===== config.mk =====
export PLATFORM = asap7
export DESIGN_NAME = spi_msg_framer_flat
export DESIGN_NICKNAME = d
export VERILOG_FILES = /design/src/rtl/spi_msg_framer_pkg.sv /design/src/rtl/spi_msg_framer_if.sv /design/src/rtl/spi_msg_framer.sv /design/src/flat_wrapper.sv
export SDC_FILE = /design/constraint.sdc
export NUM_CORES = 1
export LEC_CHECK = 0
export ABC_AREA = 1
export BUFFER_PORTS_ARGS = -buffer_cell BUFx2_ASAP7_75t_R
export CAP_MARGIN = 10
export CORE_UTILIZATION = 60
export CORNER = TC
export DETAILED_ROUTE_END_ITERATION = 8
export PLACE_DENSITY = 0.91
export SLEW_MARGIN = 20
export SYNTH_ARGS = -nofsm -noshare
export SYNTH_HDL_FRONTEND = slang
export SYNTH_SLANG_ARGS = --single-unit

===== constraint.sdc =====
# times in ps, capacitances in fF
create_clock -name sys_clk -period 600 [get_ports sys_clk]
set_input_delay 60 -clock sys_clk [delete_from_list [all_inputs] [get_ports sys_clk]]
set_output_delay 60 -clock sys_clk [all_outputs]
set_load 3 [all_outputs]

===== src/rtl/spi_msg_framer_pkg.sv =====
// Shared definitions for the SPI message framer.
// Contents:
//   BYTE_W        width of every byte lane in the framer
//   state_e       framer state encoding
//   DEFAULT_*     default header byte, channel address and payload limit
//   clamp_len     bounds a FIFO fill level to the per-frame payload limit
package spi_msg_framer_pkg;

  localparam int BYTE_W = 8;

  typedef enum logic [2:0] {
    IDLE,
    S_START,
    S_ADDR,
    S_LEN,
    RD_REQ,
    RD_WAIT,
    S_DATA,
    S_CSUM
  } state_e;

  localparam logic [BYTE_W-1:0] DEFAULT_START_BYTE  = 8'hAA;
  localparam logic [BYTE_W-1:0] DEFAULT_ADDR        = 8'h00;
  localparam logic [BYTE_W-1:0] DEFAULT_MAX_PAYLOAD = 8'd255;

  // A backlog longer than the limit is sent as several frames, so the
  // length byte is the smaller of the fill level and the limit.
  function automatic logic [BYTE_W-1:0] clamp_len(input logic [BYTE_W-1:0] fill,
                                                  input logic [BYTE_W-1:0] max_len);
    return (fill > max_len) ? max_len : fill;
  endfunction

endpackage


===== src/rtl/spi_msg_framer_if.sv =====
// Bundles the framer's two byte paths: the read side of the SPI slave FIFO
// and the valid/ready byte stream toward the host transmit mux.
// Signals:
//   have_msg   FIFO not empty
//   len        FIFO used words
//   in_data    FIFO q, valid one cycle after enc_rdreq
//   enc_rdreq  one-cycle read request per byte
//   tx_data    framed byte
//   tx_valid   tx_data is valid
//   tx_ready   sink accepts the byte; transfer on tx_valid & tx_ready
// Modports:
//   master     the framer
//   slave      the FIFO and the tx sink
interface spi_msg_framer_if;
  import spi_msg_framer_pkg::*;

  logic              have_msg;
  logic [BYTE_W-1:0] len;
  logic [BYTE_W-1:0] in_data;
  logic              enc_rdreq;
  logic [BYTE_W-1:0] tx_data;
  logic              tx_valid;
  logic              tx_ready;

  modport master (
    input  have_msg, len, in_data, tx_ready,
    output enc_rdreq, tx_data, tx_valid
  );

  modport slave (
    output have_msg, len, in_data, tx_ready,
    input  enc_rdreq, tx_data, tx_valid
  );

endinterface


===== src/rtl/spi_msg_framer.sv =====
// Drains bytes from an SPI slave FIFO and sends them to the host as framed
// packets: START, ADDR, LEN, payload, CHECKSUM. The checksum is the XOR of
// ADDR, LEN and every payload byte.
// Ports:
//   sys_clk  system clock (FIFO read side and tx side)
//   rst      asynchronous active-high reset; truncates a frame in flight
//   bus      spi_msg_framer_if.master: FIFO read side and tx byte stream
//   busy     high while a frame is in progress
// Parameters:
//   START_BYTE   first byte of every frame
//   ADDR         channel address byte
//   MAX_PAYLOAD  payload bytes per frame, 1..255
module spi_msg_framer
  import spi_msg_framer_pkg::*;
#(
  parameter logic [BYTE_W-1:0] START_BYTE  = DEFAULT_START_BYTE,
  parameter logic [BYTE_W-1:0] ADDR        = DEFAULT_ADDR,
  parameter logic [BYTE_W-1:0] MAX_PAYLOAD = DEFAULT_MAX_PAYLOAD
) (
  input  logic             sys_clk,
  input  logic             rst,
  spi_msg_framer_if.master bus,
  output logic             busy
);

  state_e            state_q, state_d;
  logic [BYTE_W-1:0] cnt_q, cnt_d;
  logic [BYTE_W-1:0] csum_q, csum_d;
  logic [BYTE_W-1:0] hold_q, hold_d;
  logic [BYTE_W-1:0] frame_len;
  logic              xfer;

  assign frame_len = clamp_len(bus.len, MAX_PAYLOAD);
  assign xfer      = bus.tx_valid & bus.tx_ready;

  always_ff @(posedge sys_clk or posedge rst) begin
    if (rst) begin
      state_q <= IDLE;
      cnt_q   <= '0;
      csum_q  <= '0;
      hold_q  <= '0;
    end else begin
      state_q <= state_d;
      cnt_q   <= cnt_d;
      csum_q  <= csum_d;
      hold_q  <= hold_d;
    end
  end

  // cnt_q holds N from the start of the frame until the first payload byte
  // is accepted, so it doubles as the LEN byte. The checksum is seeded with
  // ADDR ^ N at start so that only payload bytes are folded in later.
  always_comb begin
    state_d = state_q;
    cnt_d   = cnt_q;
    csum_d  = csum_q;
    hold_d  = hold_q;
    case (state_q)
      IDLE: begin
        // len can lag have_msg by a cycle; wait for a non-zero count.
        if (bus.have_msg && (bus.len != '0)) begin
          cnt_d   = frame_len;
          csum_d  = ADDR ^ frame_len;
          state_d = S_START;
        end
      end
      S_START: if (xfer) state_d = S_ADDR;
      S_ADDR:  if (xfer) state_d = S_LEN;
      S_LEN:   if (xfer) state_d = RD_REQ;
      RD_REQ:  state_d = RD_WAIT;
      RD_WAIT: begin
        hold_d  = bus.in_data;
        csum_d  = csum_q ^ bus.in_data;
        state_d = S_DATA;
      end
      S_DATA: begin
        if (xfer) begin
          cnt_d   = cnt_q - 8'd1;
          state_d = (cnt_q == 8'd1) ? S_CSUM : RD_REQ;
        end
      end
      S_CSUM:  if (xfer) state_d = IDLE;
      default: state_d = IDLE;
    endcase
  end

  // Outputs decode the state register only, so tx_ready never reaches
  // tx_data/tx_valid combinationally.
  always_comb begin
    bus.tx_valid  = 1'b0;
    bus.tx_data   = '0;
    bus.enc_rdreq = 1'b0;
    busy          = (state_q != IDLE);
    case (state_q)
      S_START: begin bus.tx_valid = 1'b1; bus.tx_data = START_BYTE; end
      S_ADDR:  begin bus.tx_valid = 1'b1; bus.tx_data = ADDR;       end
      S_LEN:   begin bus.tx_valid = 1'b1; bus.tx_data = cnt_q;      end
      RD_REQ:  bus.enc_rdreq = 1'b1;
      S_DATA:  begin bus.tx_valid = 1'b1; bus.tx_data = hold_q;     end
      S_CSUM:  begin bus.tx_valid = 1'b1; bus.tx_data = csum_q;     end
      default: ;
    endcase
  end

endmodule


===== src/flat_wrapper.sv =====
// flat-port wrapper written by rule: the top's interface ports become plain ports
module spi_msg_framer_flat import spi_msg_framer_pkg::*;
#(
  parameter logic [BYTE_W-1:0] START_BYTE  = DEFAULT_START_BYTE,
  parameter logic [BYTE_W-1:0] ADDR        = DEFAULT_ADDR,
  parameter logic [BYTE_W-1:0] MAX_PAYLOAD = DEFAULT_MAX_PAYLOAD
)
  (sys_clk, rst, busy, bus_have_msg, bus_len, bus_in_data, bus_tx_ready, bus_enc_rdreq, bus_tx_data, bus_tx_valid);
  spi_msg_framer_if bus_i ();
  input  logic sys_clk;
  input  logic rst;
  output logic busy;
  input wire logic [$bits(bus_i.have_msg)-1:0] bus_have_msg;
  input wire logic [$bits(bus_i.len)-1:0] bus_len;
  input wire logic [$bits(bus_i.in_data)-1:0] bus_in_data;
  input wire logic [$bits(bus_i.tx_ready)-1:0] bus_tx_ready;
  output wire logic [$bits(bus_i.enc_rdreq)-1:0] bus_enc_rdreq;
  output wire logic [$bits(bus_i.tx_data)-1:0] bus_tx_data;
  output wire logic [$bits(bus_i.tx_valid)-1:0] bus_tx_valid;
  assign bus_i.have_msg = bus_have_msg;
  assign bus_i.len = bus_len;
  assign bus_i.in_data = bus_in_data;
  assign bus_i.tx_ready = bus_tx_ready;
  assign bus_enc_rdreq = bus_i.enc_rdreq;
  assign bus_tx_data = bus_i.tx_data;
  assign bus_tx_valid = bus_i.tx_valid;
  spi_msg_framer #(.START_BYTE(START_BYTE), .ADDR(ADDR), .MAX_PAYLOAD(MAX_PAYLOAD)) u_core (.sys_clk(sys_clk), .rst(rst), .bus(bus_i), .busy(busy));
endmodule

Word level (Yosys, flattened, before mapping)
Index checks and enable logic that the tools add are counted.
- output and inout bits: 11
- input port bits: 20
- word-level logic and storage cells: 46
- register bits after elaboration: 27
- bitwise gates (word level): 2
- muxes and demuxes: 15
- $add $sub $neg: 1
- equality and inequality tests: 14
- reductions and logical operators: 10
- operator list (kind ; number):
    one-hot mux 8 bit (2 select lines) ; 2
    one-hot mux 8 bit (4 select lines) ; 1
    one-hot mux 3 bit (8 select lines) ; 1
    two-way mux 3 bit ; 6
    two-way mux 8 bit ; 2
    equality test 3 bit, second input constant ; 4
    inequality test 2 x 1 -> 1 bit, second input constant ; 6
    equality test 8 x 1 -> 1 bit, second input constant ; 1
    nonzero test 8 bit ; 1
    subtractor 8 x 1 -> 8 bit, second input constant ; 1
    bitwise XOR 8 bit ; 1
    equality test 3 x 2 -> 1 bit, second input constant ; 2
    AND reduction 6 bit ; 1
    OR reduction 5 bit ; 1
    nonzero test 2 bit ; 2
    equality test 3 x 1 -> 1 bit, second input constant ; 1
    logical NOT 3 bit ; 1
    AND reduction 3 bit ; 1
    nonzero test 3 bit ; 1
    two-way mux 1 bit ; 2
    two-way mux 2 bit ; 1
    AND reduction 2 bit ; 1
    AND 1 bit ; 1
    logical AND 1 bit ; 1

Depth between registers and ports, before layout
Gate-level depths: netlist of the first run.
- depth in word-level cells: 6
- mapped depth: 10
- depth with buffers taken out: 8

Worst setup path before layout of the first run
Ideal clock, no wire load.
- kind: register -> output
- start: register u_core.state_q[1]
- end: output bus_tx_data[3]
- path buffers: 3
- required time: 540.0 ps
- arrival: 244.7 ps
- cell stages (with the launch flop): 7
- path slack: 295.3 ps
- cell sequence: DFFASRHQNx1 > BUFx3 > INVx5 > AND3x1 > BUFx2 > BUFx2 > AO221x1
- longest elaborated chain between the ends: 2
- elaborated cells between the ends (all ways): 5
- classes of those cells: 4 x eq/ne; 1 x mux
- RTL lines (what ; line ; RTL):
    start, declared ; spi_msg_framer.sv:26 ; state_e state_q, state_d;
    start signal, assigned ; spi_msg_framer.sv:43 ; state_q <= state_d;
    equality test 3 bit (tied with other cells) ; spi_msg_framer.sv:94 ; case (state_q)
    one-hot mux 8 bit (4 select lines) (*) ; spi_msg_framer.sv:94 ;
    end, declared ; flat_wrapper.sv:18 ; output wire logic [$bits(bus_i.tx_data)-1:0] bus_tx_data;
Every way passes the cells marked *; elsewhere a longest branch is shown, timed or not.

Worst setup path after layout of the first run
- start: register u_core.state_q[1]
- end: output bus_tx_data[4]
Same word-level chain as after synthesis.

==> results of run 1 <==
## worst min-delay path, delay by kind of cell
kind,cells,cell delay (ps)
compound gates,1,18
buf+inv,1,15
simple gates,1,22
## per-stage QoR
stage,hold WS [ps],instances
after global placement,63.0,320
after CTS,39.1,324
after global routing,37.5,324
after floorplan,60.0,246
final,39.5,324
after detailed placement,64.5,320
## registers in the layout, summed over array words and instances (netlist names)
signal / cells
u_core.state_q: 3
u_core.cnt_q: 8
u_core.hold_q: 8
u_core.csum_q: 8
## metal layers
metal  GRT usage  up-vias  wire (um)
M2         0.196     1146        182
M5        0.0379        0         29
M4        0.0157       25         69
M1             -      813          -
M3         0.183      146        270
M7             0        -          0
M6             0        0          0
## cells in the final DEF, fill, tap and decap left out, types with 7 or more instances in the layout
| cell | n |
|---|---|
| AO221x1 | 8 |
| INVx1 | 35 |
| AO21x1 | 15 |
| AND3x1 | 7 |
| BUFx2 | 34 |
| AND2x2 | 11 |
| NOR2x1 | 14 |
| TIEHIx1 | 27 |
| NOR3x1 | 8 |
| AO22x1 | 8 |
| AOI21x1 | 21 |
| OAI21x1 | 13 |
| DFFASRHQNx1 | 27 |
| NAND2x1 | 17 |
## power by group through the flow
stage                     clock network (mW)  registers (mW)  logic (mW)
after detailed placement                   0           0.120       0.232
after global placement                     0           0.119       0.229
after global routing                  0.0244           0.119       0.243
final                                 0.0229           0.117       0.232
after floorplan                            0           0.110       0.213
after CTS                             0.0231           0.117       0.232
## cell families (layout without fill, tap and decap cells)
kind of cell | Yosys count | after routing
XOR/XNOR | 3 | 3
flip-flops | 27 | 27
AND/OR/NAND/NOR | 72 | 72
AO/OA/AOI/OAI | 71 | 71
buffers and inverters | 46 | 74
other | 1 | 27
## final timing paths
kind	from	slack, ps	end
max in group asynchronous	rst	503	u_core.cnt_q[5]
min in group asynchronous	rst	61	u_core.hold_q[7]
hold / removal	bus_in_data[3]	39	u_core.hold_q[3]
setup reg to reg	u_core.state_q[1]	242	u_core.cnt_q[4]
setup / recovery	u_core.state_q[1]	183	bus_tx_data[4]
hold reg to reg	u_core.cnt_q[3]	63	u_core.cnt_q[3]
## layout make-up
cell class | instances | share of cell area
inverters | 40 | 0.0593
tie cells | 27 | 0.0351
repair buffers | 30 | 0.0650
multi-input cells | 146 | 0.485
clock buffers | 4 | 0.00866
flip-flops and latches | 27 | 0.304
well taps | 50 | 0.0433
==> impl_metrics.csv, run 1 <==
group,metric,value,unit
setup_path,critPathMaxStageDelay,114,ps
detailed_routing,drt_iter0_drc,13,
setup_path,crit_slowest_cell,"DFFASRHQNx1",
yosys,synth.avg_cell_area,0.133,um2
cells_and_area,area.growth.synth_to_final,14.9,%
power,fin_total_pwr,0.372,mW
yosys,synthDistinctLibCells,29,
cells_and_area,regArea,10.2,um2
global_route,grt_pass1_vias,2023,
detailed_routing,wl,551,um
yosys,synth_most_common_cell,"INVx1",
floorplan,num_io_pins,31,
floorplan,dieWidth,8.99,um
timing,final_max_slew_viol_count,0,
timing,setup-violations-final,0,
placed_design,hpwlAfterDp,438,um
hold_path,worstHoldPathType,"in -> reg",
floorplan,start_util,0.628,
cts,ctsResizeCount,0,
detailed_routing,firstDrtPassIters,4,
power,ir_drop,2.29,mV
timing,fin_crit_sh,0.694,
global_route,grt_max_degree,28,
global_route,grt_pass1_wl,906,um
power,p_per_area,11100,nW/um2
power,internal-power,0.191,mW
cts,clock-sinks,27,
yosys,syn_area,29.3,um2
yosys,yosys_warnings,1,
detailed_routing,num_vias,2130,
yosys,synth_seq_cells,27,
global_route,grt-ovfl-total,0,
cells_and_area,nFillCells,240,
run,max-cap-violations,0,
setup_path,path_buf_inv,2,
cts,h-tree-depth,1,
setup_path,r2r_cells,7,
setup_path,cp-start-kind,"flop",
placed_design,gp_congestion,0.533,
detailed_routing,detail-route-antenna-nets,0,
setup_path,crit_path_end_kind,"primary output",
floorplan,die_area,80.8,um2
timing,max_freq,2400,MHz
power,p_leak,20.8,nW
setup_path,crit_chain,"INVx5 > AND3x1 > AO221x1 > BUFx2",
setup_path,critPathMaxFanout,16,
timing,layout_setup_ws,183,ps
yosys,synth_top_area_cell,"DFFASRHQNx1",
cts,root_buffer,"BUFx2",
power,pwr-share-comb,0.624,
detailed_routing,drc,0,
timing,slew_headroom,0.284,
yosys,synthTopCellsByArea,"DFFASRHQNx1 35%, AOI21x1 8.4%, INVx1 5.2%",
yosys,synthArstFlopShare,1.00,
cells_and_area,fin_area,33.7,um2
cts,post-cts-setup-buffer-count,0,
cts,clkLatencyLatePin,53,ps
setup_path,worst-setup-path-type,"reg -> out",
cts,numCtsBuffers,3,
detailed_routing,via_per_inst,6.57,
yosys,synth_common_cells,"35 x INVx1, 27 x DFFASRHQNx1, 21 x AOI21x1, 17 x NAND2x1, 15 x AO21x1",
yosys,yosys.area_share.xor_xnor,0.0164,
yosys,yosys.area_share.simple,0.264,
floorplan,core_area,46.7,um2
timing,finClkSkew,5.86,ps
yosys,synth_top_area_share,0.349,
placed_design,place_ws,245,ps
cts,cts_max_path_buffers,2,
setup_path,crit_family,"flip-flops",
timing,grt_setup_unrepaired,"no",
cells_and_area,final_util,0.722,
yosys,yosysSeqAreaShare,0.349,
power,switching_share,0.486,
setup_path,required,540,ps
yosys,yosys.area_share.adder,0,
floorplan,rows,25,
setup_path,crit_arrival,357,ps
outcome,outcome,"complete, no violations",
yosys,synthFlopType,"DFFASRHQNx1",
timing,fin_crit,417,ps
timing,tightest_slew,229,ps
setup_path,cp.depth,4,
cts,ctsHoldBuffers,0,
timing,hold_viol_final,0,
yosys,synth_compound_area_frac,0.277,
power,p_seq_frac,0.315,
hold_path,holdPathStages,3,
cts,clk_pin_slew,46,ps
cells_and_area,drive_gt1_frac,0.245,
detailed_routing,wl_per_cell,1.70,um
placed_design,port_buffers,30,
placed_design,dpl_cell_area,33.4,um2
global_route,gr-usage-all-layers,0.0893,
power,p_switching,0.181,mW
timing,setup_tns,0,ps
yosys,synth_comb_area_leader,"compound AO/OA/AOI/OAI gates",
power,p_clk_frac,0.061,
cts,cts_tree,"done",
yosys,syn_inst,220,
floorplan,die_h,8.99,um
cells_and_area,layout.nets,295,
cells_and_area,n_antenna_cell,0,
cells_and_area,multi_input_area,16.3,um2
No activity file was read; power rests on OpenSTA's default activity.
==> run 2: changes to the inputs <==
Settings changed: CORE_UTILIZATION 60 to 52, PLACE_DENSITY 0.91 to 0.84.
Clock period 600 ps to 360 ps, I/O delays scaled along.
==> run 2 against run 1 <==
  * Clock skew rose by 1.2 ps
  * Setup slack got worse by 160 ps
  * Register-to-register slack got worse by 180 ps
  * First-iteration DRC count rose to 4.0 times the previous value
  * Cell count rose by 3.1%
  * Die area rose by 12%
  * Sequential power rose by 59%
  * Via count rose by 1.3%
  * Combinational power rose by 77%
  * Critical path type unchanged
==> impl_metrics.csv, run 2 (synthesis results as in run 1) <==
group,metric,value,unit
outcome,outcome,"complete, no violations",
timing,setup-violations-final,0,
cts,clkLatencyLatePin,54,ps
timing,max_freq,2970,MHz
floorplan,die_area,90.4,um2
placed_design,dpl_cell_area,33.8,um2
global_route,gr-usage-all-layers,0.0785,
timing,setup_tns,0,ps
global_route,grt-ovfl-total,0,
timing,fin_crit,336,ps
timing,layout_setup_ws,23.7,ps
cts,ctsHoldBuffers,0,
setup_path,crit_path_end_kind,"primary output",
timing,hold_viol_final,0,
detailed_routing,wl_per_cell,1.63,um
timing,finClkSkew,7.11,ps
power,internal-power,0.338,mW
power,p_clk_frac,0.075,
cells_and_area,instances_no_fill,334,
cells_and_area,mostFrequentLayoutCells,"35 x INVx1, 33 x BUFx2, 27 x DFFASRHQNx1, 27 x TIEHIx1, 21 x AOI21x1",
power,fin_total_pwr,0.644,mW
setup_path,path_buf_inv,2,
global_route,grt_max_degree,28,
power,switching_share,0.475,
cells_and_area,area.growth.synth_to_final,17.8,%
detailed_routing,drc,0,
hold_path,worstHoldPathType,"in -> reg",
detailed_routing,num_vias,2157,
setup_path,critPathMaxFanout,16,
timing,grt_setup_unrepaired,"no",
cells_and_area,n_antenna_cell,0,
cells_and_area,layout_commonest_cell,"INVx1",
placed_design,place_inst,328,
setup_path,required,324,ps
floorplan,dieWidth,9.51,um
global_route,grt_pass1_wl,908,um
cts,clk_pin_slew,50,ps
cts,numCtsBuffers,3,
floorplan,start_util,0.539,
setup_path,crit_chain,"INVx5 > AND3x2 > AO221x1 > BUFx2",
detailed_routing,via_per_inst,6.46,
run,max-cap-violations,0,
cells_and_area,drive_gt1_frac,0.264,
placed_design,port_buffers,30,
setup_path,crit_arrival,300,ps
setup_path,worst-setup-path-type,"reg -> out",
detailed_routing,wl,546,um
power,ir_drop,4.47,mV
detailed_routing,detail-route-antenna-nets,0,
setup_path,cp-start-kind,"flop",
cts,clock-sinks,27,
cells_and_area,fin_area,34.5,um2
placed_design,hpwlAfterDp,430,um
cts,h-tree-depth,1,
placed_design,gp_congestion,0.564,
setup_path,critPathMaxStageDelay,97,ps
power,p_switching,0.306,mW
floorplan,core_area,54.3,um2
floorplan,rows,27,
cts,root_buffer,"BUFx2",
setup_path,crit_family,"flip-flops",
power,p_seq_frac,0.288,
cts,cts_tree,"done",
detailed_routing,drt_iter0_drc,52,
timing,final_max_slew_viol_count,0,
detailed_routing,firstDrtPassIters,4,
setup_path,crit_slowest_cell,"DFFASRHQNx1",
timing,fin_crit_sh,0.934,
global_route,grt_pass1_vias,1965,
power,pwr-share-comb,0.637,
timing,slew_headroom,0.263,
floorplan,num_io_pins,31,
cts,cts_max_path_buffers,2,
power,p_per_area,18600,nW/um2
placed_design,place_ws,62.1,ps
timing,tightest_slew,236,ps
power,p_leak,22.0,nW
cells_and_area,layout.nets,301,
cells_and_area,reg_top3,"u_core.cnt_q x8, u_core.csum_q x8, u_core.hold_q x8",
floorplan,die_h,9.51,um
[run 2: cell types whose count changed in the layout (fill, tap and decap cells not counted)]
cell	delta
AND3x1	-1
BUFx3	+5
AND3x2	+1
BUFx10	+1
BUFx6f	+1
BUFx2	-1
[run 2: stage by stage]
stage | util | hold WS [ps]
after detailed placement | 0.623 | 62.3
after floorplan | - | 59.8
after global routing | 0.635 | 11.9
final | 0.635 | 13.4
after CTS | 0.631 | 13.1
after global placement | 0.623 | 63.0
[run 2: worst paths after layout]
| check | start | endpoint | slack [ps] | cells past startpoint |
|---|---|---|---|---|
| max | u_core.state_q[2] | bus_tx_data[3] | 24 | 4 |
| min | bus_in_data[1] | u_core.hold_q[1] | 13 | 3 |
| max reg2reg | u_core.state_q[1] | u_core.cnt_q[4] | 64 | 8 |
| min reg2reg | u_core.cnt_q[0] | u_core.cnt_q[0] | 60 | 1 |
| max in group asynchronous | rst | u_core.hold_q[5] | 285 | 2 |
| min in group asynchronous | rst | u_core.hold_q[6] | 37 | 2 |
[run 2: power by group through the flow]
stage          logic (mW)  clock network [mW]  registers, mW
2_1_floorplan       0.356                   0          0.184
3_3_place_gp        0.394                   0          0.193
3_5_place_dp        0.397                   0          0.194
4_1_cts             0.399              0.0487          0.191
5_1_grt             0.430              0.0505          0.189
6_report            0.410              0.0482          0.186
[run 2: worst min-delay path, cell delays in order]
cell and delay [ps]:
BUFx2 15, AND2x2 21, AO21x1 19
[run 2: area by class of cell]
class	count	area [um2]
Clock buffer	4	0.423
Fill cell	289	19.8
Inverter	40	2.00
Multi-Input combinational cell	146	16.3
Sequential cell	27	10.2
Tap cell	54	1.57
Tie cell	27	1.18
Timing Repair Buffer	36	2.77
[run 2: what timing repair did]
item / in CTS / in global routing
hold endpoints to repair: 0 / 0
gates resized for setup: 1 / 0
setup endpoints to repair: 4 / 3
setup buffers: 0 / 2
[run 2: metal layers]
metal | global-route usage | share of wire | wire length, um | vias to the layer above
M7 | 0 | 0 | 0 | -
M6 | 0 | 0 | 0 | 0
M5 | 0.0274 | 0.042 | 23 | 0
M4 | 0.0138 | 0.093 | 51 | 26
M3 | 0.154 | 0.48 | 264 | 145
M2 | 0.187 | 0.38 | 206 | 1161
M1 | - | - | - | 825
==> run 3: changes to the inputs <==
Settings changed: MAX_ROUTING_LAYER from default to M5.
==> run 3 against run 2 <==
  * Via count up 2.0%
  * Die area did not move
  * Critical path depth did not move
  * Critical endpoint unchanged
  * Sequential power barely moved
==> impl_metrics.csv, run 3 (synthesis results as in run 1) <==
group,metric,value,unit
outcome,outcome,"complete, no violations",
placed_design,gp_congestion,0.580,
cts,cts_max_path_buffers,2,
cts,clock-sinks,27,
global_route,use_m3,0.157,
global_route,grt_util_m2,0.180,
global_route,gr-usage-all-layers,0.101,
cts,clk_pin_slew,48,ps
timing,fin_crit,338,ps
floorplan,start_util,0.539,
floorplan,core_area,54.3,um2
cells_and_area,drive_gt1_frac,0.262,
floorplan,num_io_pins,31,
setup_path,cp-start-kind,"flop",
hold_path,worstHoldPathType,"in -> reg",
timing,fin_crit_sh,0.940,
detailed_routing,drc,0,
floorplan,die_area,90.4,um2
detailed_routing,via_per_inst,6.61,
setup_path,worst-setup-path-type,"reg -> out",
timing,hold_viol_final,0,
setup_path,crit_path_end_kind,"primary output",
cts,numCtsBuffers,3,
detailed_routing,num_vias,2201,
floorplan,rows,27,
detailed_routing,firstDrtPassIters,2,
cells_and_area,area.growth.synth_to_final,17.5,%
timing,setup-violations-final,0,
detailed_routing,wl_per_cell,1.68,um
placed_design,place_inst,328,
cells_and_area,multi_input_area,16.3,um2
cts,root_buffer,"BUFx2",
timing,tightest_slew,240,ps
cells_and_area,n_antenna_cell,0,
timing,slew_headroom,0.249,
cells_and_area,nFillCells,288,
detailed_routing,wl,559,um
cells_and_area,reg_top3,"u_core.cnt_q x8, u_core.csum_q x8, u_core.hold_q x8",
placed_design,place_ws,60.9,ps
timing,grt_setup_unrepaired,"no",
cells_and_area,instances_no_fill,333,
setup_path,required,324,ps
global_route,grt-ovfl-total,0,
power,ir_drop,4.07,mV
timing,layout_setup_ws,21.7,ps
timing,setup_tns,0,ps
cts,cts_tree,"done",
setup_path,critPathMaxFanout,16,
power,p_leak,21.9,nW
cells_and_area,layout.nets,300,
cells_and_area,fin_area,34.4,um2
detailed_routing,detail-route-antenna-nets,0,
cells_and_area,final_util,0.634,
power,p_per_area,18600,nW/um2
timing,finClkSkew,5.53,ps
placed_design,dpl_cell_area,33.8,um2
cells_and_area,layout_commonest_cell,"INVx1",
global_route,grt_pass1_wl,898,um
detailed_routing,drt_iter0_drc,89,
cts,ctsHoldBuffers,0,
global_route,use_m4,0.0138,
timing,max_freq,2960,MHz
cells_and_area,regArea,10.2,um2
cts,clkLatencyLatePin,53,ps
power,fin_total_pwr,0.641,mW
cells_and_area,mostFrequentLayoutCells,"35 x INVx1, 33 x BUFx2, 27 x DFFASRHQNx1, 27 x TIEHIx1, 21 x AOI21x1",
placed_design,port_buffers,30,
setup_path,crit_arrival,302,ps
timing,final_max_slew_viol_count,0,
global_route,grt_max_degree,28,
floorplan,dieWidth,9.51,um
cts,h-tree-depth,1,
timing,holdWs,14.7,ps
global_route,grt.busiest_layer,"M2",
placed_design,hpwlAfterDp,436,um
global_route,grt_pass1_vias,1936,
run,max-cap-violations,0,
floorplan,die_h,9.51,um
run 3: cell count changes in the layout (fill, tap and decap cells not counted):
cell   change
BUFx3      -1
run 3: layout make-up:
class	count	share of cell area
Timing Repair Buffer	35	0.0779
Multi-Input combinational cell	146	0.474
Inverter	40	0.0580
Tie cell	27	0.0343
Sequential cell	27	0.297
Clock buffer	4	0.0123
Tap cell	54	0.0457
run 3: timing repair:
action / in CTS / in global routing
pin swaps: 0 / 0
endpoints found under the setup margin: 5 / 2
gates cloned: 0 / 0
gates resized for setup: 1 / 0
setup buffers: 0 / 1
run 3: worst max-delay path: stages (launching register included):
cell	delay, ps
DFFASRHQNx1	98
INVx5	25
AND3x2	59
AO221x1	39
BUFx2	24
run 3: power breakdown:
| group | internal, mW | switching (mW) |
|---|---|---|
| logic | 0.163 | 0.244 |
| clock network | 0.0203 | 0.0275 |
| registers | 0.153 | 0.0343 |
run 3: final timing paths:
path                                         from           endpoint  slack [ps]  depth (start not counted)
worst max-delay path            u_core.state_q[2]     bus_tx_data[3]          22                          4
min in group asynchronous                     rst   u_core.csum_q[6]          37                          2
max in group asynchronous                     rst  u_core.state_q[2]         283                          2
worst min-delay path               bus_in_data[0]   u_core.hold_q[0]          15                          3
worst max register to register  u_core.state_q[0]   u_core.csum_q[2]          58                          8
worst min register to register    u_core.cnt_q[0]    u_core.cnt_q[0]          63                          1
run 3: per-layer routing:
metal,vias to the layer above,routed length [um]
M1,823,-
M2,1211,211
M3,141,277
M4,26,50
M5,0,21
M6,0,0
M7,-,0
